Note: the PDK is modified. The flow below ran on IHP SG13G2 with a modified .lib file, in which the cells' delays, pin capacitances and power were randomly rescaled. The results are therefore not those of the original IHP SG13G2. The other PDK files (.lef, .gds, wire RC) are unchanged.

===== config.mk =====
export PLATFORM = ihp-sg13g2
export DESIGN_NAME = sine_lut_scheduler
export DESIGN_NICKNAME = d
export VERILOG_FILES = /design/src/rtl/sine_lut_scheduler_pkg.sv /design/src/rtl/sine_lut_scheduler_ws_edge_sync.sv /design/src/rtl/sine_lut_scheduler.sv
export SDC_FILE = /design/constraint.sdc
export NUM_CORES = 1
export LEC_CHECK = 0
export BUFFER_PORTS_ARGS = -buffer_cell sg13g2_buf_4
export CORE_MARGIN = 30
export CORE_UTILIZATION = 59
export CTS_CLUSTER_DIAMETER = 120
export CTS_CLUSTER_SIZE = 7
export DETAILED_ROUTE_END_ITERATION = 10
export HOLD_SLACK_MARGIN = 0.06
export LIB_FILES = /design/modified/sg13g2_stdcell_typ_1p20V_25C.lib
export PLACE_DENSITY = 0.83
export SLEW_MARGIN = 10
export SYNTH_ARGS = -nofsm -noshare
export SYNTH_HDL_FRONTEND = slang
export SYNTH_SLANG_ARGS = --single-unit

===== constraint.sdc =====
create_clock -name sys_clk_i -period 3 [get_ports sys_clk_i]
set_input_delay 0.6 -clock sys_clk_i [delete_from_list [all_inputs] [get_ports sys_clk_i]]
set_output_delay 0.6 -clock sys_clk_i [all_outputs]
set_load 0.01 [all_outputs]

===== src/rtl/sine_lut_scheduler_pkg.sv =====
// Shared constants and FSM encoding for the two-channel quarter-wave sine scheduler.
package sine_lut_scheduler_pkg;

  localparam int unsigned WS_PHASE_W = 32;
  localparam int unsigned WS_LUT_AW  = 10;
  localparam int unsigned WS_DATA_W  = 12;

  localparam logic                 RST_ACT     = 1'b1;
  localparam logic [WS_DATA_W-1:0] WS_MIDSCALE = 12'd2048;

  typedef enum logic [1:0] {
    StIdle = 2'd0,
    StRead = 2'd1,
    StCapt = 2'd2
  } ws_state_e;

endpackage


===== src/rtl/sine_lut_scheduler_ws_edge_sync.sv =====
// Two-flop synchronizer for an asynchronous waveform clock, followed by a registered
// one-cycle pulse on each synchronized rising edge.
module ws_edge_sync
  import sine_lut_scheduler_pkg::*;
(
  input  logic clk_i,
  input  logic rst_i,
  input  logic d_i,
  output logic pulse_o
);

  logic sync1_q, sync1_d;
  logic sync2_q, sync2_d;
  logic hist_q, hist_d;
  logic pulse_q, pulse_d;

  always_comb begin
    sync1_d = d_i;
    sync2_d = sync1_q;
    hist_d  = sync2_q;
    pulse_d = sync2_q & ~hist_q;
  end

  always_ff @(posedge clk_i) begin
    if (rst_i == RST_ACT) begin
      sync1_q <= 1'b0;
      sync2_q <= 1'b0;
      hist_q  <= 1'b0;
      pulse_q <= 1'b0;
    end else begin
      sync1_q <= sync1_d;
      sync2_q <= sync2_d;
      hist_q  <= hist_d;
      pulse_q <= pulse_d;
    end
  end

  assign pulse_o = pulse_q;

endmodule


===== src/rtl/sine_lut_scheduler.sv =====
// Two phase accumulators sharing one quarter-wave sine ROM port; a round-robin FSM
// schedules reads and rebuilds full-wave offset-binary samples from quadrant symmetry.
module sine_lut_scheduler
  import sine_lut_scheduler_pkg::*;
#(
  parameter int unsigned PHASE_W = WS_PHASE_W,
  parameter int unsigned LUT_AW  = WS_LUT_AW,
  parameter int unsigned DATA_W  = WS_DATA_W
) (
  input  logic              sys_clk_i,
  input  logic              sys_rst_i,
  input  logic              ws_en_i,
  input  logic              ws_clk_1_i,
  input  logic              ws_clk_2_i,
  input  logic [PHASE_W-1:0] ws_inc_1_i,
  input  logic [PHASE_W-1:0] ws_inc_2_i,
  output logic              ws_rom_rd_o,
  output logic [LUT_AW-1:0] ws_rom_addr_o,
  input  logic [DATA_W-1:0] ws_rom_data_i,
  output logic [DATA_W-1:0] ws_sine_1_o,
  output logic [DATA_W-1:0] ws_sine_2_o,
  output logic              ws_valid_1_o,
  output logic              ws_valid_2_o,
  output logic [1:0]        ws_overrun_o
);

  localparam int unsigned        PhW = LUT_AW + 2;
  localparam logic [DATA_W-1:0] Mid = {1'b1, {(DATA_W - 1){1'b0}}};

  logic [1:0]              ws_edge;
  logic [1:0][PHASE_W-1:0] inc;

  ws_state_e               state_q, state_d;
  logic [1:0][PHASE_W-1:0] acc_q, acc_d;
  logic [1:0]              pend_q, pend_d;
  logic [1:0]              ovr_q, ovr_d;
  logic                    rr_q, rr_d;      // 0 selects ch1 on a tie
  logic                    gnt_ch_q, gnt_ch_d;
  logic                    sign_q, sign_d;
  logic                    rd_q, rd_d;
  logic [LUT_AW-1:0]       addr_q, addr_d;
  logic [1:0][DATA_W-1:0]  sine_q, sine_d;
  logic [1:0]              valid_q, valid_d;

  logic [1:0]              gnt;
  logic                    gnt_ch;
  logic [PhW-1:0]          phase;
  logic [DATA_W-2:0]       mag;
  logic [DATA_W-1:0]       sample;
  logic                    unused_rom_msb;

  ws_edge_sync u_edge_1 (
    .clk_i   (sys_clk_i),
    .rst_i   (sys_rst_i),
    .d_i     (ws_clk_1_i),
    .pulse_o (ws_edge[0])
  );

  ws_edge_sync u_edge_2 (
    .clk_i   (sys_clk_i),
    .rst_i   (sys_rst_i),
    .d_i     (ws_clk_2_i),
    .pulse_o (ws_edge[1])
  );

  assign inc = {ws_inc_2_i, ws_inc_1_i};

  // The ROM holds magnitude only; the sign comes from the latched quadrant.
  assign mag            = ws_rom_data_i[DATA_W-2:0];
  assign unused_rom_msb = ws_rom_data_i[DATA_W-1];
  assign sample         = sign_q ? (Mid - {1'b0, mag}) : (Mid + {1'b0, mag});

  always_comb begin
    state_d  = state_q;
    acc_d    = acc_q;
    pend_d   = pend_q;
    ovr_d    = ovr_q;
    rr_d     = rr_q;
    gnt_ch_d = gnt_ch_q;
    sign_d   = sign_q;
    addr_d   = addr_q;
    sine_d   = sine_q;
    rd_d     = 1'b0;
    valid_d  = '0;
    gnt      = '0;
    gnt_ch   = 1'b0;
    phase    = '0;

    if (!ws_en_i) begin
      state_d = StIdle;
      acc_d   = '0;
      pend_d  = '0;
      ovr_d   = '0;
      sine_d  = {Mid, Mid};
    end else begin
      unique case (state_q)
        StIdle: begin
          if (|pend_q) begin
            gnt_ch      = (&pend_q) ? rr_q : ~pend_q[0];
            gnt[gnt_ch] = 1'b1;
            phase       = acc_q[gnt_ch][PHASE_W-1 -: PhW];
            gnt_ch_d    = gnt_ch;
            sign_d      = phase[PhW-1];
            // Odd quadrants walk the quarter table backwards.
            addr_d      = phase[PhW-2] ? ~phase[LUT_AW-1:0] : phase[LUT_AW-1:0];
            rd_d        = 1'b1;
            state_d     = StRead;
          end
        end
        StRead: state_d = StCapt;
        StCapt: begin
          sine_d[gnt_ch_q]  = sample;
          valid_d[gnt_ch_q] = 1'b1;
          rr_d              = ~gnt_ch_q;
          state_d           = StIdle;
        end
        default: state_d = StIdle;
      endcase

      // A new edge wins over the grant's clear, so a same-cycle edge stays pending.
      for (int c = 0; c < 2; c++) begin
        if (gnt[c]) begin
          pend_d[c] = 1'b0;
        end
        if (ws_edge[c]) begin
          acc_d[c] = acc_q[c] + inc[c];
          if (pend_q[c] && !gnt[c]) begin
            ovr_d[c] = 1'b1;
          end
          pend_d[c] = 1'b1;
        end
      end
    end
  end

  always_ff @(posedge sys_clk_i) begin
    if (sys_rst_i == RST_ACT) begin
      state_q  <= StIdle;
      acc_q    <= '0;
      pend_q   <= '0;
      ovr_q    <= '0;
      rr_q     <= 1'b0;
      gnt_ch_q <= 1'b0;
      sign_q   <= 1'b0;
      rd_q     <= 1'b0;
      addr_q   <= '0;
      sine_q   <= {Mid, Mid};
      valid_q  <= '0;
    end else begin
      state_q  <= state_d;
      acc_q    <= acc_d;
      pend_q   <= pend_d;
      ovr_q    <= ovr_d;
      rr_q     <= rr_d;
      gnt_ch_q <= gnt_ch_d;
      sign_q   <= sign_d;
      rd_q     <= rd_d;
      addr_q   <= addr_d;
      sine_q   <= sine_d;
      valid_q  <= valid_d;
    end
  end

  assign ws_rom_rd_o   = rd_q;
  assign ws_rom_addr_o = addr_q;
  assign ws_sine_1_o   = sine_q[0];
  assign ws_sine_2_o   = sine_q[1];
  assign ws_valid_1_o  = valid_q[0];
  assign ws_valid_2_o  = valid_q[1];
  assign ws_overrun_o  = ovr_q;

endmodule

===== ihp-sg13g2_excerpts/config.mk =====
# Some lines of ihp-sg13g2/config.mk
# A value set with ?= is a default, which the design's own settings replace.
export DONT_USE_CELLS += \
sg13g2_lgcp_1 \
sg13g2_sighold \
sg13g2_slgcp_1 \
sg13g2_dfrbp_2
export IO_PLACER_V ?= Metal2
export IO_PLACER_H ?= Metal3
export CORE_MARGIN ?= 17.5
export PLACE_DENSITY ?= 0.65
export MIN_ROUTING_LAYER    ?= Metal2
export MAX_ROUTING_LAYER    ?= Metal5

===== ihp-sg13g2_excerpts/tech.lef =====
# Some lines of ihp-sg13g2/lef/sg13g2_tech.lef
LAYER Metal1
  TYPE ROUTING ;
  DIRECTION HORIZONTAL ;
  PITCH 0.42 ;
  WIDTH 0.16 ;
END Metal1
LAYER Metal2
  TYPE ROUTING ;
  DIRECTION VERTICAL ;
  PITCH 0.48 ;
  WIDTH 0.20 ;
END Metal2
LAYER Metal3
  TYPE ROUTING ;
  DIRECTION HORIZONTAL ;
  PITCH 0.42 ;
  WIDTH 0.20 ;
END Metal3
LAYER Metal4
  TYPE ROUTING ;
  DIRECTION VERTICAL ;
  PITCH 0.48 ;
  WIDTH 0.20 ;
END Metal4
LAYER Metal5
  TYPE ROUTING ;
  DIRECTION HORIZONTAL ;
  PITCH 0.42 ;
  WIDTH 0.20 ;
END Metal5
# Some lines of ihp-sg13g2/lef/sg13g2_stdcell.lef
SITE CoreSite
  CLASS CORE ;
  SIZE 0.48 BY 3.78 ;
END CoreSite

===== ihp-sg13g2_excerpts/setRC.tcl =====
# Some lines of ihp-sg13g2/setRC.tcl
# Resistance in kohm and capacitance in pF, per um of wire. Final timing uses extracted values instead.
set_layer_rc -layer Metal2 -resistance 2.53519E-03 -capacitance 1.69121E-04
set_layer_rc -layer Metal3 -resistance 1.54329E-03 -capacitance 1.82832E-04
set_layer_rc -layer Metal4 -resistance 6.31424E-04 -capacitance 1.66454E-04
set_layer_rc -layer Metal5 -resistance 6.84051E-04 -capacitance 8.57431E-05
set_wire_rc -signal -resistance 2.07259E-03 -capacitance 1.73072E-04
set_wire_rc -clock -resistance 2.48603E-03 -capacitance 1.44812E-04

===== ihp-sg13g2_excerpts/modified/cells.lib =====
/* modified .lib (not the original values) */
/* An excerpt, not the whole library; the values are the modified ones that the flow read. It holds,
   for a selection of cell families, the type with the most total area after synthesis (run 1). Some
   cells of the worst setup path after layout (run 1) are included. Some of that path's arcs have
   their delay table, with only the index points near the path's slews and loads. Of an arc's
   conditions, only those that set its delay on the path are kept. The other tables are samples, cut
   to their first index points. Other cells, attributes and tables are omitted. */
/* /design/modified/sg13g2_stdcell_typ_1p20V_25C.lib (modified) */
library (sg13g2_stdcell_typ_1p20V_25C) {
  delay_model : table_lookup;
  capacitive_load_unit (1,pf);
  leakage_power_unit : "1pW";
  time_unit : "1ns";
  voltage_unit : "1V";
  nom_voltage : 1.2;
  power_lut_template (POWER_7x7ds1) {
    variable_1 : input_transition_time;
    variable_2 : total_output_net_capacitance;
  }
  lu_table_template (TIMING_DELAY_7x7ds1) {
    variable_1 : input_net_transition;
    variable_2 : total_output_net_capacitance;
  }
  power_lut_template (passive_POWER_7x1ds1) {
    variable_1 : input_transition_time;
  }
  cell (sg13g2_a21o_1) {
    area : 12.7008;
    pin (X) {
      direction : "output";
      function : "((A1*A2)+B1)";
      timing () {
        related_pin : "A1";
        timing_sense : positive_unate;
        timing_type : combinational;
        when : "!B1";
        cell_fall (TIMING_DELAY_7x7ds1) {
          index_1 ("0.0966, 0.174, 0.3294");
          index_2 ("0.001, 0.0234");
          values ( \
            "0.103627, 0.158296", \
            "0.120703, 0.176869", \
            "0.145566, 0.204842" \
          );
        }
      }
    }
    pin (A1) {
      direction : "input";
      capacitance : 0.00331545;
    }
    pin (A2) {
      direction : "input";
      capacitance : 0.00342495;
    }
    pin (B1) {
      direction : "input";
      capacitance : 0.00321059;
    }
  }
  cell (sg13g2_a21oi_1) {
    area : 9.072;
    cell_leakage_power : 64.1071;
    pin (Y) {
      direction : "output";
      function : "!((A1*A2)+B1)";
    }
    pin (A1) {
      direction : "input";
      capacitance : 0.00367698;
    }
    pin (A2) {
      direction : "input";
      capacitance : 0.00372038;
    }
    pin (B1) {
      direction : "input";
      capacitance : 0.00351151;
    }
  }
  cell (sg13g2_a221oi_1) {
    area : 14.5152;
    pin (Y) {
      direction : "output";
      function : "!((A1*A2)+(B1*B2)+C1)";
      timing () {
        related_pin : "B1";
        timing_sense : negative_unate;
        timing_type : combinational;
        when : "(A1 * !A2 * B2 * !C1)";
        cell_rise (TIMING_DELAY_7x7ds1) {
          index_1 ("0.0186, 0.0966");
          index_2 ("0.001, 0.0234, 0.039");
          values ( \
            "0.0811203, 0.251797, 0.368719", \
            "0.103789, 0.277058, 0.394487" \
          );
        }
      }
    }
    pin (A1) {
      direction : "input";
      capacitance : 0.00361919;
    }
    pin (A2) {
      direction : "input";
      capacitance : 0.00366301;
    }
    pin (B1) {
      direction : "input";
      capacitance : 0.00356793;
    }
    pin (B2) {
      direction : "input";
      capacitance : 0.00368512;
    }
    pin (C1) {
      direction : "input";
      capacitance : 0.0034842;
    }
  }
  cell (sg13g2_and2_1) {
    area : 9.072;
    cell_leakage_power : 70.1811;
    pin (X) {
      direction : "output";
      function : "(A*B)";
      timing () {
        related_pin : "A";
        timing_sense : positive_unate;
        timing_type : combinational;
        cell_rise (TIMING_DELAY_7x7ds1) {
          index_1 ("0.0186, 0.0966");
          index_2 ("0.001, 0.0234");
          values ( \
            "0.053701, 0.109416", \
            "0.0797746, 0.136278" \
          );
        }
      }
    }
    pin (A) {
      direction : "input";
      capacitance : 0.00241543;
    }
    pin (B) {
      direction : "input";
      capacitance : 0.00240931;
    }
  }
  cell (sg13g2_buf_1) {
    area : 7.2576;
    cell_leakage_power : 89.3568;
    pin (X) {
      direction : "output";
      function : "A";
      timing () {
        related_pin : "A";
        timing_sense : positive_unate;
        timing_type : combinational;
        cell_rise (TIMING_DELAY_7x7ds1) {
          index_1 ("0.0186, 0.0966, 0.174");
          index_2 ("0.001, 0.0234");
          values ( \
            "0.0636172, 0.147603", \
            "0.106207, 0.191012", \
            "0.132849, 0.218597" \
          );
        }
      }
    }
    pin (A) {
      direction : "input";
      capacitance : 0.00226339;
    }
  }
  cell (sg13g2_dfrbpq_1) {
    area : 48.9888;
    cell_leakage_power : 219.522;
    pin (Q) {
      direction : "output";
      function : "IQ";
      timing () {
        related_pin : "CLK";
        timing_sense : non_unate;
        timing_type : rising_edge;
        cell_fall (TIMING_DELAY_7x7ds1) {
          index_1 ("0.0186, 0.0966, 0.174");
          index_2 ("0.001, 0.0234");
          values ( \
            "0.163542, 0.221665", \
            "0.203408, 0.261664", \
            "0.230208, 0.288433" \
          );
        }
      }
    }
    pin (CLK) {
      direction : "input";
      capacitance : 0.00318513;
      internal_power () {
        rise_power (passive_POWER_7x1ds1) {
          index_1 ("0.0186, 0.0966");
          values ( \
            "0.0141399, 0.0136454" \
          );
        }
      }
    }
    pin (D) {
      direction : "input";
      capacitance : 0.00163256;
    }
    pin (RESET_B) {
      direction : "input";
      capacitance : 0.00584966;
    }
    ff (IQ,IQN) {
      clear : "RESET_B'";
      clocked_on : "CLK";
      next_state : "D";
    }
  }
  cell (sg13g2_inv_1) {
    area : 5.4432;
    cell_leakage_power : 34.6518;
    pin (Y) {
      direction : "output";
      function : "!(A)";
      timing () {
        related_pin : "A";
        timing_sense : negative_unate;
        timing_type : combinational;
        cell_rise (TIMING_DELAY_7x7ds1) {
          index_1 ("0.0186, 0.0966, 0.174");
          index_2 ("0.001, 0.0234");
          values ( \
            "0.0189195, 0.0781051", \
            "0.0366467, 0.117189", \
            "0.0455026, 0.148148" \
          );
        }
      }
    }
    pin (A) {
      direction : "input";
      capacitance : 0.00286745;
    }
  }
  cell (sg13g2_mux2_1) {
    area : 18.144;
    cell_leakage_power : 167.511;
    pin (X) {
      direction : "output";
      function : "(!S*A0)+(S*A1)";
      timing () {
        related_pin : "A0";
        timing_sense : positive_unate;
        timing_type : combinational;
        cell_rise (TIMING_DELAY_7x7ds1) {
          index_1 ("0.0186, 0.0966, 0.174");
          index_2 ("0.001, 0.0234, 0.039");
          values ( \
            "0.0715415, 0.135491, 0.175688", \
            "0.103701, 0.167952, 0.208236", \
            "0.125585, 0.190644, 0.231058" \
          );
        }
      }
    }
    pin (A0) {
      direction : "input";
      capacitance : 0.00269713;
    }
    pin (A1) {
      direction : "input";
      capacitance : 0.00279807;
    }
    pin (S) {
      direction : "input";
      capacitance : 0.0048988;
    }
  }
  cell (sg13g2_nand2_1) {
    area : 7.2576;
    cell_leakage_power : 46.31;
    pin (Y) {
      direction : "output";
      function : "!(A*B)";
      timing () {
        related_pin : "A";
        timing_sense : negative_unate;
        timing_type : combinational;
        cell_rise (TIMING_DELAY_7x7ds1) {
          index_1 ("0.0186, 0.0966");
          index_2 ("0.001, 0.0234");
          values ( \
            "0.01772, 0.067751", \
            "0.0340904, 0.10102" \
          );
        }
      }
    }
    pin (A) {
      direction : "input";
      capacitance : 0.00271277;
    }
    pin (B) {
      direction : "input";
      capacitance : 0.00279943;
    }
  }
  cell (sg13g2_nor2_1) {
    area : 7.2576;
    cell_leakage_power : 34.8279;
    pin (Y) {
      direction : "output";
      function : "!(A+B)";
      internal_power () {
        related_pin : "B";
        rise_power (POWER_7x7ds1) {
          index_1 ("0.0186, 0.0966");
          index_2 ("0.001, 0.0234, 0.039");
          values ( \
            "0.00304878, 0.00361903, 0.00362245", \
            "0.00293493, 0.00327331, 0.00332179" \
          );
        }
      }
    }
    pin (A) {
      direction : "input";
      capacitance : 0.00279743;
    }
    pin (B) {
      direction : "input";
      capacitance : 0.00268554;
    }
  }
  cell (sg13g2_nor4_2) {
    area : 21.7728;
    pin (Y) {
      direction : "output";
      function : "!(A+B+C+D)";
      timing () {
        related_pin : "B";
        timing_sense : negative_unate;
        timing_type : combinational;
        cell_fall (TIMING_DELAY_7x7ds1) {
          index_1 ("0.0186, 0.0966");
          index_2 ("0.001, 0.0468, 0.078");
          values ( \
            "0.0236359, 0.0690838, 0.0982969", \
            "0.0500101, 0.108469, 0.139218" \
          );
        }
      }
    }
    pin (A) {
      direction : "input";
      capacitance : 0.00529817;
    }
    pin (B) {
      direction : "input";
      capacitance : 0.00525979;
    }
    pin (C) {
      direction : "input";
      capacitance : 0.0052183;
    }
    pin (D) {
      direction : "input";
      capacitance : 0.00509125;
    }
  }
  cell (sg13g2_o21ai_1) {
    area : 9.072;
    cell_leakage_power : 87.3816;
    pin (Y) {
      direction : "output";
      function : "!((A1+A2)*B1)";
      timing () {
        related_pin : "A1";
        timing_sense : negative_unate;
        timing_type : combinational;
        cell_fall (TIMING_DELAY_7x7ds1) {
          index_1 ("0.0966, 0.174, 0.3294");
          index_2 ("0.001, 0.0234, 0.039");
          values ( \
            "0.0863904, 0.208335, 0.285247", \
            "0.106065, 0.243432, 0.323383", \
            "0.131535, 0.300368, 0.389342" \
          );
        }
      }
    }
    pin (A1) {
      direction : "input";
      capacitance : 0.00337155;
    }
    pin (A2) {
      direction : "input";
      capacitance : 0.0033406;
    }
    pin (B1) {
      direction : "input";
      capacitance : 0.00320963;
    }
  }
  cell (sg13g2_or2_1) {
    area : 9.072;
    cell_leakage_power : 48.2559;
    pin (X) {
      direction : "output";
      function : "(A+B)";
      timing () {
        related_pin : "A";
        timing_sense : positive_unate;
        timing_type : combinational;
        cell_fall (TIMING_DELAY_7x7ds1) {
          index_1 ("0.0186, 0.0966");
          index_2 ("0.001, 0.0234");
          values ( \
            "0.114983, 0.195146", \
            "0.151389, 0.232572" \
          );
        }
      }
    }
    pin (A) {
      direction : "input";
      capacitance : 0.00288844;
    }
    pin (B) {
      direction : "input";
      capacitance : 0.00268763;
    }
  }
  cell (sg13g2_tiehi) {
    area : 7.2576;
    cell_leakage_power : 41.2269;
    pin (L_HI) {
      direction : "output";
      function : "1";
    }
  }
  cell (sg13g2_xnor2_1) {
    area : 14.5152;
    cell_leakage_power : 132.442;
    pin (Y) {
      direction : "output";
      function : "!(A^B)";
      internal_power () {
        related_pin : "B";
        rise_power (POWER_7x7ds1) {
          index_1 ("0.0186, 0.0966");
          index_2 ("0.001, 0.0234");
          values ( \
            "0.0124888, 0.0124369", \
            "0.0119594, 0.0122069" \
          );
        }
      }
    }
    pin (A) {
      direction : "input";
      capacitance : 0.00522826;
    }
    pin (B) {
      direction : "input";
      capacitance : 0.00473213;
    }
  }
  cell (sg13g2_xor2_1) {
    area : 14.5152;
    pin (X) {
      direction : "output";
      function : "(A^B)";
      timing () {
        related_pin : "B";
        timing_sense : non_unate;
        timing_type : combinational;
        cell_fall (TIMING_DELAY_7x7ds1) {
          index_1 ("0.0186, 0.0966");
          index_2 ("0.001, 0.0234");
          values ( \
            "0.0421674, 0.144883", \
            "0.0738856, 0.19022" \
          );
        }
      }
    }
    pin (A) {
      direction : "input";
      capacitance : 0.0053431;
    }
    pin (B) {
      direction : "input";
      capacitance : 0.00477612;
    }
  }
}

# results with the modified .lib
# Yosys cells after proc, flatten, opt, wreduce, memory -nomap -nowiden

Cells that the tools add are included.

Reductions and logical operators: 18
Multiplexer cells: 22
Bitwise logic cells: 10
Order comparisons: 4
Eq/ne operators: 3
$add $sub $neg: 4

Operators by type and width:

| kind                                                 | count |
|---|---|
| adder 32 bit                                         | 2 |
| two-way mux 32 bit                                   | 2 |
| bitwise mux 24 bit                                   | 1 |
| two-way mux 12 bit                                   | 2 |
| adder 12 x 11 -> 12 bit (first input constant)       | 1 |
| demux 12 bit (select 1 bit)                          | 1 |
| subtractor 12 x 11 -> 12 bit (first input constant)  | 1 |
| two-way mux 10 bit                                   | 1 |
| inverter 10 bit                                      | 1 |
| two-way mux 1 bit                                    | 8 |
| two-way mux 2 bit                                    | 4 |
| AND reduction 2 bit                                  | 4 |
| inverter 1 bit                                       | 7 |
| OR reduction 3 bit                                   | 2 |
| logical AND 1 bit                                    | 4 |
| < comparator 1 x 2 -> 1 bit (second input constant)  | 2 |
| case mux 2 bit (2 select lines)                      | 1 |
| nonzero test 2 bit                                   | 2 |
| OR reduction 2 bit                                   | 2 |
| AND reduction 3 bit                                  | 1 |
| AND 1 bit                                            | 2 |
| demux 1 bit (select 1 bit)                           | 2 |
| equality test 2 x 1 -> 1 bit (second input constant) | 1 |
| equality test 2 bit (second input constant)          | 1 |
| other kinds (4)                                      | 6 |

Output and inout bits: 39
Register bits: 118
Input port bits: 81
Logic and storage cells: 84

# Logic depth before layout (Yosys ltp)

Gate-level depths: netlist (run 1).

Word-level depth: 12
Mapped depth: 16
Depth with buffers taken out: 13

# Modules after synthesis

Synthesis (run 1) repeated with hierarchy kept, for this count alone.

Cells, all modules: 1113
Area, all modules: 15267.6 sq um

Modules (own cells, without submodules):

| module             | seq. area each (sq um) | times used | area each (sq um) | cells an instance |
|---|---|---|---|---|
| sine_lut_scheduler | 5388.8                 | 1          | 14774.1           | 1095 |
| ws_edge_sync       | 196.0                  | 2          | 246.8             | 9 |

# Worst setup path after synthesis (run 1)

Ideal clock, no wire load.

Kind: input -> register
Start: in ws_inc_1_i[2]
End: reg acc_q[31] (netlist bit)
Path slack: 0.626 ns
Stages: 15
Data required time: 2.865 ns
Library setup time: 0.135 ns
Data arrival time: 2.239 ns
Path buffers: 3
Cells stage by stage: buf_2 nand2_1 a221oi_1 or3_1 buf_2 a221oi_1 nand3b_1 a221oi_1 buf_2 nand3_1 a21o_1 a22oi_1 nor4_2 a22oi_1 or4_1

Cells in the longest elaborated chain, start to end: 1

RTL lines:

| element                | RTL line                  | text |
|---|---|---|
| start: declaration     | sine_lut_scheduler.sv:15  | `input logic [PHASE_W-1:0] ws_inc_1_i,` |
| adder 32 bit           | sine_lut_scheduler.sv:126 | `acc_d[c] = acc_q[c] + inc[c];` |
| end signal: assignment | sine_lut_scheduler.sv:139 | `acc_q <= '0;` |
| end signal: assignment | sine_lut_scheduler.sv:151 | `acc_q <= acc_d;` |
| end: declaration       | sine_lut_scheduler.sv:34  | `logic [1:0][PHASE_W-1:0] acc_q, acc_d;` |

Every way passes these cells.
A chain may end at the register's enable or synchronous reset.

# Worst setup path after layout (run 1)

Start: reg acc_q[33] (netlist bit)
End: reg acc_q[57] (netlist bit)

Cells in the longest elaborated chain, start to end: 1

RTL lines:

| element      | RTL line |
|---|---|
| adder 32 bit | sine_lut_scheduler.sv:126 |

Every way passes these cells.

# Cells and area after synthesis (run 1), for the excerpt's cell types

Instances and area:

| cell             | count | area of all instances (sq um) |
|---|---|---|
| dfrbpq_1         | 118   | 5780.7 |
| nor2_1           | 195   | 1415.2 |
| xnor2_1          | 69    | 1001.5 |
| xor2_1           | 57    | 827.4 |
| nand2_1          | 106   | 769.3 |
| a21oi_1          | 72    | 653.2 |
| o21ai_1          | 54    | 489.9 |
| buf_1            | 49    | 355.6 |
| and2_1           | 31    | 281.2 |
| mux2_1           | 14    | 254.0 |
| a221oi_1         | 17    | 246.8 |
| inv_1            | 45    | 244.9 |
| a21o_1           | 19    | 241.3 |
| or2_1            | 18    | 163.3 |
| nor4_2           | 2     | 43.5 |
| tiehi            | 1     | 7.3 |
| other types (19) | 181   | 1875.4 |
| total            | 1048  | 14650.6 |

# Worst setup path after layout (run 1), arc by arc

Extracted parasitics: loads include the wires, and delays are computed at the effective capacitance, not at the whole load.

Kind: register -> register
Launch clock arrival: 0.4826 ns

Arc by arc:

| cell     | arc      | edge in and out | input wire delay (ns) | slew at the input (ns) | fanout | load capacitance (pF) | arc delay (ns) |
|---|---|---|---|---|---|---|---|
| dfrbpq_1 | CLK to Q | rise to fall    | 0.0000                | 0.0306                 | 3      | 0.0141                | 0.2035 |
| or2_1    | A to X   | fall to fall    | 0.0001                | 0.0544                 | 2      | 0.0085                | 0.1588 |
| a221oi_1 | B1 to Y  | fall to rise    | 0.0001                | 0.0530                 | 3      | 0.0160                | 0.2057 |
| o21ai_1  | A1 to Y  | rise to fall    | 0.0002                | 0.2178                 | 4      | 0.0160                | 0.2114 |
| a21o_1   | A1 to X  | fall to fall    | 0.0002                | 0.1538                 | 2      | 0.0152                | 0.1515 |
| a21oi_2  | A2 to Y  | fall to rise    | 0.0003                | 0.0542                 | 4      | 0.0200                | 0.1022 |
| nor4_2   | B to Y   | rise to fall    | 0.0004                | 0.0911                 | 3      | 0.0228                | 0.0754 |
| o21ai_1  | A2 to Y  | fall to rise    | 0.0005                | 0.0557                 | 4      | 0.0222                | 0.2651 |
| a21oi_2  | A2 to Y  | rise to fall    | 0.0003                | 0.2902                 | 3      | 0.0149                | 0.1261 |
| o21ai_1  | A1 to Y  | fall to rise    | 0.0002                | 0.0772                 | 2      | 0.0080                | 0.1630 |
| a21o_1   | A2 to X  | rise to rise    | 0.0001                | 0.1524                 | 1      | 0.0065                | 0.1300 |
| xor2_1   | B to X   | rise to fall    | 0.0001                | 0.0358                 | 2      | 0.0104                | 0.0933 |
| or3_1    | C to X   | fall to fall    | 0.0001                | 0.0849                 | 1      | 0.0084                | 0.2006 |
| a21oi_1  | A2 to Y  | fall to rise    | 0.0002                | 0.0609                 | 1      | 0.0022                | 0.0657 |

Data arrival time: 2.6372 ns
Data required time: 3.3534 ns
Path slack: 0.7162 ns

# results with the modified .lib
==> results.cfg, run 1 <==
[clock_network]
clock_sink_count = 118
path_clk_slew_ns = 0.03
post-cts-setup-buffers = 0
cts_root_buf = buf_8
hold_buffers = 0
cts_buffers = 49
cts_buffer_depth = 3
cts_tree = built
h-tree-depth = 5
post_cts_resize_count = 0
clk_latency_ns = 0.49

[timing]
period_minus_slack_ns = 2.28
drv_fanout = 1
rsz0062_at_grt = no
worstMarginPinSlew_ns = 0.460
final.setup.tns_ns = 0
maxSlewHeadroom_pct = 81.6
hold_violations = 0
fin_hold_ws_ns = 0.245
layout_setup_ws_ns = 0.716
max_freq_ghz = 0.438
clock_skew_ns = 0.00606
setup_viol = 0
finalCritPeriodShare_pct = 76.1
drv_slew = 0

[grt]
grt_pass1_vias = 7374
antenna_found_initial = 0
grt-ovfl-total = 0
grt_usage_pct = 8.17
grt_max_degree = 17
grt_pass1_wl_um = 46100

[setup_path]
path_class = register to register
worst-path-max-fanout = 4
crit_path_start_kind = register
worstPathRequired_ns = 3.35
crit_path_end_kind = register
cp.arrival_ns = 2.64

[floorplan]
die_h_um = 218
io_pins = 120
die_width_um = 218
num_rows = 41
initial_core_util_pct = 60.2
core_mm2 = 0.0243
die-area_mm2 = 0.0473
tapCellCount = 0

[synthesis]
syn_area_per_cell_um2 = 14.0
synth-seq-area-share_pct = 39.5
synth_ff_type = dfrbpq_1
synth_seq_cells = 118
postSynthCellCount = 1048
ys_warn_count = 1
netlist_area_mm2 = 0.0147
synth_cell_types = 35

[job]
drv_cap = 0

[final_layout]
final_cell_mix = nor2_1 (195), buf_4 (128), dfrbpq_1 (118), tiehi (118), nand2_1 (106)
finalNetCount = 1395
nFillCells = 1112
antenna_cells = 0
syn_to_final_growth_pct = 27.3
final_common_cell = nor2_1
drive_gt1_share_pct = 14.1

[detailed_routing]
drt_drc_violations_left = 0
vias = 7328
wire_per_inst_um = 22.2
drt-initial-drc-count = 372
vias_per_cell = 5.54
dr.pass1.iters = 4
ant_nets = 0
wl_um = 29400

[placement]
place_ws_ns = 0.321
portBuffers = 118
globalplace.congestion = 0.541
dp_hpwl_um = 22900

[min_path]
hp-class = register to register

[power]
vdd_drop_max_mv = 7.63
powerDensity_mw_per_mm2 = 349
p_leak_nw = 316
power_w = 0.00650

[status]
outcome = complete, but fails checks
failed_checks = fanout limit
## cells in the mapped netlist (2+ instances only)
cell,instances,area share (%)
xnor2_1,69,6.8
buf_1,49,2.4
nand4_1,4,0.30
a22oi_1,18,1.3
and2_1,31,1.9
inv_1,45,1.7
a21o_1,19,1.6
nand3b_1,10,0.87
or4_1,2,0.20
dfrbpq_1,118,39
nor2_1,195,9.7
buf_4,4,0.40
a21oi_2,4,0.40
or2_1,18,1.1
nor3_1,29,1.8
nor2b_1,27,1.7
buf_2,4,0.25
nand2_1,106,5.3
nor4_2,2,0.30
nand2b_1,19,1.2
a21oi_1,72,4.5
o21ai_1,54,3.3
mux2_1,14,1.7
and3_1,6,0.52
and4_1,2,0.20
nand3_1,36,2.2
or3_1,5,0.43
buf_8,2,0.32
a221oi_1,17,1.7
nor4_1,5,0.37
or2_2,2,0.15
xor2_1,57,5.6
## routing by layer
layer	vias up	wire [um]	GRT usage, %
Metal4	0	877	0.0273
Metal3	160	12600	12.7
Metal2	3187	15900	20.8
Metal5	-	0	0
Metal1	3981	-	-
## cells by family after synthesis
| kind of cell | after synthesis | synth area share [%] |
|---|---|---|
| AND/OR/NAND/NOR | 500 | 28.2 |
| AO/OA/AOI/OAI | 185 | 13.0 |
| XOR/XNOR | 126 | 12.5 |
| flip-flops | 118 | 39.5 |
| buffers and inverters | 104 | 5.07 |
| multiplexers | 14 | 1.73 |
| other | 1 | 0.0495 |
## critical path, stage by stage, from the launching register on
cell and delay, ns:
dfrbpq_1 0.20, or2_1 0.16, a221oi_1 0.21, o21ai_1 0.21, a21o_1 0.15, a21oi_2 0.10, nor4_2 0.08, o21ai_1 0.27
a21oi_2 0.13, o21ai_1 0.16, a21o_1 0.13, xor2_1 0.09, or3_1 0.20, a21oi_1 0.07
## through the flow
stage | area (um^2) | instances | utilization, %
final | 18600 | 1322 | 76.7
after CTS | 18600 | 1322 | 76.7
after floorplan | 15500 | 1165 | -
after global routing | 18600 | 1322 | 76.7
after global placement | 17000 | 1263 | 69.9
after detailed placement | 17000 | 1263 | 69.9
## worst paths after layout
| path | startpoint | end | slack (ns) | cells past startpoint |
|---|---|---|---|---|
| worst max-delay path | acc_q[33]$_SDFFE_PP0P_ | acc_q[57]$_SDFFE_PP0P_ | 0.72 | 13 |
| worst min-delay path | u_edge_2.hist_q$_SDFF_PP0_ | u_edge_2.pulse_o$_SDFF_PP0_ | 0.24 | 1 |
| worst max register to register | acc_q[33]$_SDFFE_PP0P_ | acc_q[57]$_SDFFE_PP0P_ | 0.72 | 13 |
| worst min register to register | u_edge_2.hist_q$_SDFF_PP0_ | u_edge_2.pulse_o$_SDFF_PP0_ | 0.24 | 1 |
## state kept, by name, indices dropped and copies added, names as in the netlist
name	flops
sign_q	1
ws_sine_1_o	12
valid_q	2
ws_rom_addr_o	10
u_edge_2.sync1_q	1
pend_q	2
u_edge_2.pulse_o	1
u_edge_1.sync1_q	1
rr_q	1
u_edge_1.pulse_o	1
u_edge_2.hist_q	1
ws_overrun_o	2
acc_q	64
state_q	2
gnt_ch_q	1
u_edge_2.hist_d	1
u_edge_1.hist_d	1
u_edge_1.hist_q	1
ws_rom_rd_o	1
ws_sine_2_o	12
## where the power goes
group	internal, W	total (W)	switching (W)
logic	0.000167	0.000298	0.000131
registers	0.00274	0.00274	0.00000661
clock network	0.00279	0.00346	0.000665
## cell type report
cell class | instances | area (um^2) | area share (%)
Clock buffer | 59 | 1650 | 8.84
Timing Repair Buffer | 157 | 2000 | 10.7
Inverter | 45 | 245 | 1.31
Tie cell | 118 | 856 | 4.59
Multi-Input combinational cell | 825 | 8120 | 43.5
Sequential cell | 118 | 5780 | 31.0
(Power assumes the default switching activity.)
==> run 2, diff against run 1 <==
--- a/config.mk
+++ b/config.mk
@@ -7,13 +7,13 @@
 export LEC_CHECK = 0
 export BUFFER_PORTS_ARGS = -buffer_cell sg13g2_buf_4
 export CORE_MARGIN = 30
-export CORE_UTILIZATION = 59
+export CORE_UTILIZATION = 53
 export CTS_CLUSTER_DIAMETER = 120
 export CTS_CLUSTER_SIZE = 7
 export DETAILED_ROUTE_END_ITERATION = 10
 export HOLD_SLACK_MARGIN = 0.06
 export LIB_FILES = /design/modified/sg13g2_stdcell_typ_1p20V_25C.lib
-export PLACE_DENSITY = 0.83
+export PLACE_DENSITY = 0.78
 export SLEW_MARGIN = 10
 export SYNTH_ARGS = -nofsm -noshare
 export SYNTH_HDL_FRONTEND = slang
==> constraint.sdc (replaced) <==
create_clock -name sys_clk_i -period 2 [get_ports sys_clk_i]
set_input_delay 0.4 -clock sys_clk_i [delete_from_list [all_inputs] [get_ports sys_clk_i]]
set_output_delay 0.4 -clock sys_clk_i [all_outputs]
set_load 0.01 [all_outputs]
# results with the modified .lib
==> run 2 against run 1 <==
Compared with the run above: sequential cell count unchanged; cell count up 9.8%; combinational power up 69%; core utilization down 3.3 points; total power up 51%; critical endpoint is now acc_q[63]$_SDFFE_PP0P_; clock-buffer cell count unchanged; critical path depth up 1; final area up 5.8%; clock power up 50%; via count up 6.1%; the flow finishes with violations (fanout limit, setup timing); die area up 8.1%.
==> results.cfg, run 2 (synthesis results as in run 1) <==
[timing]
worstMarginPinSlew_ns = 0.433
period_minus_slack_ns = 2.06
drv_fanout = 1
finalCritPeriodShare_pct = 103
layout_setup_ws_ns = -0.0550
drv_slew = 0
setup_viol = 9
maxSlewHeadroom_pct = 82.7
hold_violations = 0
max_freq_ghz = 0.487
fin_hold_ws_ns = 0.0981
rsz0062_at_grt = yes
final.setup.tns_ns = -0.322
clock_skew_ns = 0.00618

[placement]
portBuffers = 118
globalplace.congestion = 0.542
dp_hpwl_um = 24100

[final_layout]
antenna_cells = 0
nFillCells = 1294
largest_register_ffs = 64
final_cell_mix = nor2_1 (193), buf_1 (159), buf_4 (128)
finalNetCount = 1524
drive_gt1_share_pct = 15.4
syn_to_final_growth_pct = 34.7
final_core_util_pct = 73.3
final_common_cell = nor2_1
regMostFlops = acc_q

[power]
vdd_drop_max_mv = 10.8
power_w = 0.00981
p_leak_nw = 387
powerDensity_mw_per_mm2 = 497

[floorplan]
core_mm2 = 0.0269
die_h_um = 226
tapCellCount = 0
die-area_mm2 = 0.0512
initial_core_util_pct = 54.4
io_pins = 120
num_rows = 43
die_width_um = 226

[detailed_routing]
drt_drc_violations_left = 0
wire_per_inst_um = 21.3
drt-initial-drc-count = 337
ant_nets = 0
wl_um = 30900
dr.pass1.iters = 5
vias_per_cell = 5.36
vias = 7772

[clock_network]
h-tree-depth = 5
clk_latency_ns = 0.49
cts_tree = built
cts_buffers = 49
path_clk_slew_ns = 0.03
cts_buffer_depth = 3
clock_sink_count = 118
cts_root_buf = buf_8

[grt]
grt-ovfl-total = 0
antenna_found_initial = 0
grt_max_degree = 17
use_metal2_pct = 19.8
use_metal4_pct = 0.0511
grt_usage_pct = 7.93
grt_pass1_wl_um = 48300
use_metal3_pct = 12.6
top_usage_layer = Metal2
grt_pass1_vias = 7794

[status]
failed_checks = fanout limit, setup timing
outcome = complete, but fails checks

[setup_path]
crit_path_end_kind = register
cp.arrival_ns = 2.42
worstPathRequired_ns = 2.37
worst-path-max-fanout = 3
path_class = register to register
crit_path_start_kind = register

[job]
drv_cap = 0

[min_path]
hp-class = input port to register
## run 2: path summary, 6_finish.rpt
kind / endpoint / cells past startpoint / slack [ns] / from
max: acc_q[63]$_SDFFE_PP0P_ / 14 / -0.06 / acc_q[33]$_SDFFE_PP0P_
min: rr_q$_SDFFE_PP0P_ / 2 / 0.1 / sys_rst_i
max reg2reg: acc_q[63]$_SDFFE_PP0P_ / 14 / -0.06 / acc_q[33]$_SDFFE_PP0P_
min reg2reg: u_edge_2.pulse_o$_SDFF_PP0_ / 1 / 0.23 / u_edge_2.hist_q$_SDFF_PP0_
## run 2: final cells by class
| cell class | instances | area (um^2) | area share, % |
|---|---|---|---|
| timing repair buffer | 286 | 2960 | 15.0 |
| multi-input combinational | 825 | 8220 | 41.7 |
| sequential | 118 | 5800 | 29.4 |
| inverter | 45 | 247 | 1.25 |
| tie | 118 | 856 | 4.34 |
| clock buffer | 59 | 1650 | 8.36 |
## run 2: routing by layer
metal | part of all wire (%) | wire (um) | up-vias
Metal1 | - | - | 4241
Metal5 | 0.029 | 9 | -
Metal3 | 44 | 13500 | 178
Metal2 | 54 | 16600 | 3351
Metal4 | 2.7 | 847 | 2
## run 2: through the flow
stage	instance area, um^2	setup WS (ns)	instances
after global routing	19700	-0.252	1451
after floorplan	15500	-0.112	1165
after CTS	19500	-0.0714	1438
final	19700	-0.0550	1451
after detailed placement	17800	-0.315	1369
after global placement	17800	-0.266	1369
## run 2: timing repair
item | CTS | global route
setup buffers | 8 | 15
hold endpoints to repair | 2 | 0
setup endpoints to repair | 9 | 29
hold buffers | 2 | 0
resized for setup | 5 | 29
pin swaps | 14 | 63
## run 2: worst max-delay path, cell delays in order, from the launching register on
cell and delay [ns]:
dfrbpq_2 0.20, or2_1 0.10, a221oi_1 0.09, o21ai_1 0.21, a21o_1 0.15, a21oi_2 0.07
nor4_2 0.18, buf_1 0.17, nor2_2 0.04, a221oi_1 0.20, a21oi_2 0.10, a21oi_2 0.09
or2_1 0.11, nand4_1 0.08, mux2_1 0.13
## run 2: where the power goes
group	switching [W]	internal, W
sequential	0.0000101	0.00411
combinational	0.000212	0.000291
clock	0.000995	0.00419
total	0.00122	0.00859
==> run 3, diff against run 2 <==
==> constraint.sdc (replaced) <==
create_clock -name sys_clk_i -period 2 [get_ports sys_clk_i]
set_input_delay 0.2 -clock sys_clk_i [delete_from_list [all_inputs] [get_ports sys_clk_i]]
set_output_delay 0.2 -clock sys_clk_i [all_outputs]
set_load 0.01 [all_outputs]
# results with the modified .lib
==> run 3 against run 2 <==
Compared with the run above: the run still ends with fanout limit, setup timing unresolved; sequential power barely moved; wire length rose by 2.2%; largest cell class unchanged; first-iteration DRC count grew 9.2%; total power increased by 0.73%; worst hold slack worse by 0.030 ns.
==> results.cfg, run 3 (synthesis results as in run 1) <==
[status]
outcome = complete, but fails checks
failed_checks = fanout limit, setup timing

[detailed_routing]
drt-initial-drc-count = 368
metal4_length_um = 903
route.layer.metal2.wl_um = 17500
dr.pass1.iters = 4
drt_drc_violations_left = 0
ant_nets = 0
wire_per_inst_um = 21.8
vias_per_cell = 5.41
metal3_length_um = 13200
wl_um = 31600
vias = 7842

[floorplan]
die_h_um = 226
io_pins = 120
die-area_mm2 = 0.0512
die_width_um = 226
num_rows = 43
tapCellCount = 0
initial_core_util_pct = 54.4
core_mm2 = 0.0269

[setup_path]
path_class = register to register
worstPathRequired_ns = 2.36
crit_path_start_kind = register
worst-path-max-fanout = 3
cp.arrival_ns = 2.52
crit_path_end_kind = register

[timing]
hold_violations = 0
finalCritPeriodShare_pct = 108
worstMarginPinSlew_ns = 0.482
layout_setup_ws_ns = -0.157
period_minus_slack_ns = 2.16
clock_skew_ns = 0.00495
drv_fanout = 1
rsz0062_at_grt = yes
setup_viol = 12
drv_slew = 0
maxSlewHeadroom_pct = 80.8
fin_hold_ws_ns = 0.0681
max_freq_ghz = 0.464

[grt]
grt-ovfl-total = 0
grt_usage_pct = 8.20
grt_pass1_wl_um = 49800
antenna_found_initial = 0
grt_max_degree = 17
grt_pass1_vias = 7996

[final_layout]
final_common_cell = nor2_1
final_cell_mix = nor2_1 (193), buf_4 (127), tiehi (118)
antenna_cells = 0
syn_to_final_growth_pct = 38.0
regMostFlops = acc_q
finalNetCount = 1522
final_cells = 1449
design_area_mm2 = 0.0202
drive_gt1_share_pct = 15.2
largest_register_ffs = 64
nFillCells = 1216

[placement]
place_area_mm2 = 0.0173
globalplace.congestion = 0.542
place_ws_ns = -0.181
portBuffers = 118
dp_hpwl_um = 23400
placed_cells = 1309

[power]
vdd_drop_max_mv = 5.76
powerDensity_mw_per_mm2 = 489
p_leak_nw = 387

[clock_network]
cts_tree = built
clk_latency_ns = 0.49
path_clk_slew_ns = 0.03
cts_root_buf = buf_8
cts_buffers = 49
clock_sink_count = 118
cts_buffer_depth = 3
hold_buffers = 59
h-tree-depth = 5

[min_path]
hp-class = input port to register

[job]
drv_cap = 0
==> run 3: cell count changes in the layout (fill, tap and decap cells not counted), moves of 2 or more <==
cell | before | now
dlygate4sd3_1 | 2 | 58
buf_1 | 159 | 104
buf_2 | 7 | 4
a21oi_1 | 62 | 64
a21oi_2 | 14 | 12
and2_1 | 31 | 29
and2_2 | 0 | 2
==> run 3: routing by layer <==
metal / global-route usage, % / vias to the layer above / part of all wire [%]
Metal4: 0.0767 / 0 / 2.9
Metal3: 12.6 / 140 / 42
Metal1: - / 4245 / -
Metal2: 21.0 / 3457 / 55
Metal5: 0 / - / 0
==> run 3: final cells by class <==
class	count	area (um^2)	share of cell area, %
Multi-Input combinational cell	825	8220	40.6
Clock buffer	59	1650	8.16
Inverter	45	247	1.22
Tie cell	118	856	4.24
Timing Repair Buffer	284	3450	17.1
Sequential cell	118	5800	28.7
==> run 3: final timing paths <==
path | end | from | slack (ns) | cells after the start
max | acc_q[55]$_SDFFE_PP0P_ | acc_q[33]$_SDFFE_PP0P_ | -0.16 | 14
min | acc_q[55]$_SDFFE_PP0P_ | ws_inc_2_i[23] | 0.07 | 4
min reg2reg | u_edge_1.pulse_o$_SDFF_PP0_ | u_edge_1.hist_q$_SDFF_PP0_ | 0.24 | 1
max reg2reg | acc_q[55]$_SDFFE_PP0P_ | acc_q[33]$_SDFFE_PP0P_ | -0.16 | 14
==> run 3: what timing repair did <==
item | CTS | global route
setup buffers | 15 | 16
setup endpoints to repair | 9 | 34
endpoints found under the hold margin | 73 | 1
pin swaps | 18 | 61
resized for setup | 6 | 29
==> run 3: stage by stage <==
stage | power [W] | util (%) | TNS, ns
finish | 0.00988 | 75.1 | -0.804
CTS | 0.00991 | 74.6 | -0.451
global route | 0.0101 | 75.1 | -3.68
detailed placement | 0.00461 | 64.4 | -0.938
global placement | 0.00460 | 64.4 | -0.152
floorplan | 0.00441 | - | 0
==> run 3: power by group <==
group,switching (W),internal (W)
clock network,0.000987,0.00419
registers,0.0000101,0.00411
logic,0.000220,0.000364
total,0.00122,0.00866
==> run 3: critical path, cell delays in order, from the launching register on <==
cell and delay [ns]:
dfrbpq_2 0.20, or2_1 0.11, a221oi_1 0.10, o21ai_1 0.22, a21o_1 0.16, a21oi_2 0.07, nor4_2 0.19, o21ai_1 0.20
buf_1 0.14, a221oi_1 0.13, nor2_2 0.06, o21ai_1 0.12, xnor2_1 0.09, nor2_1 0.08, mux2_1 0.16
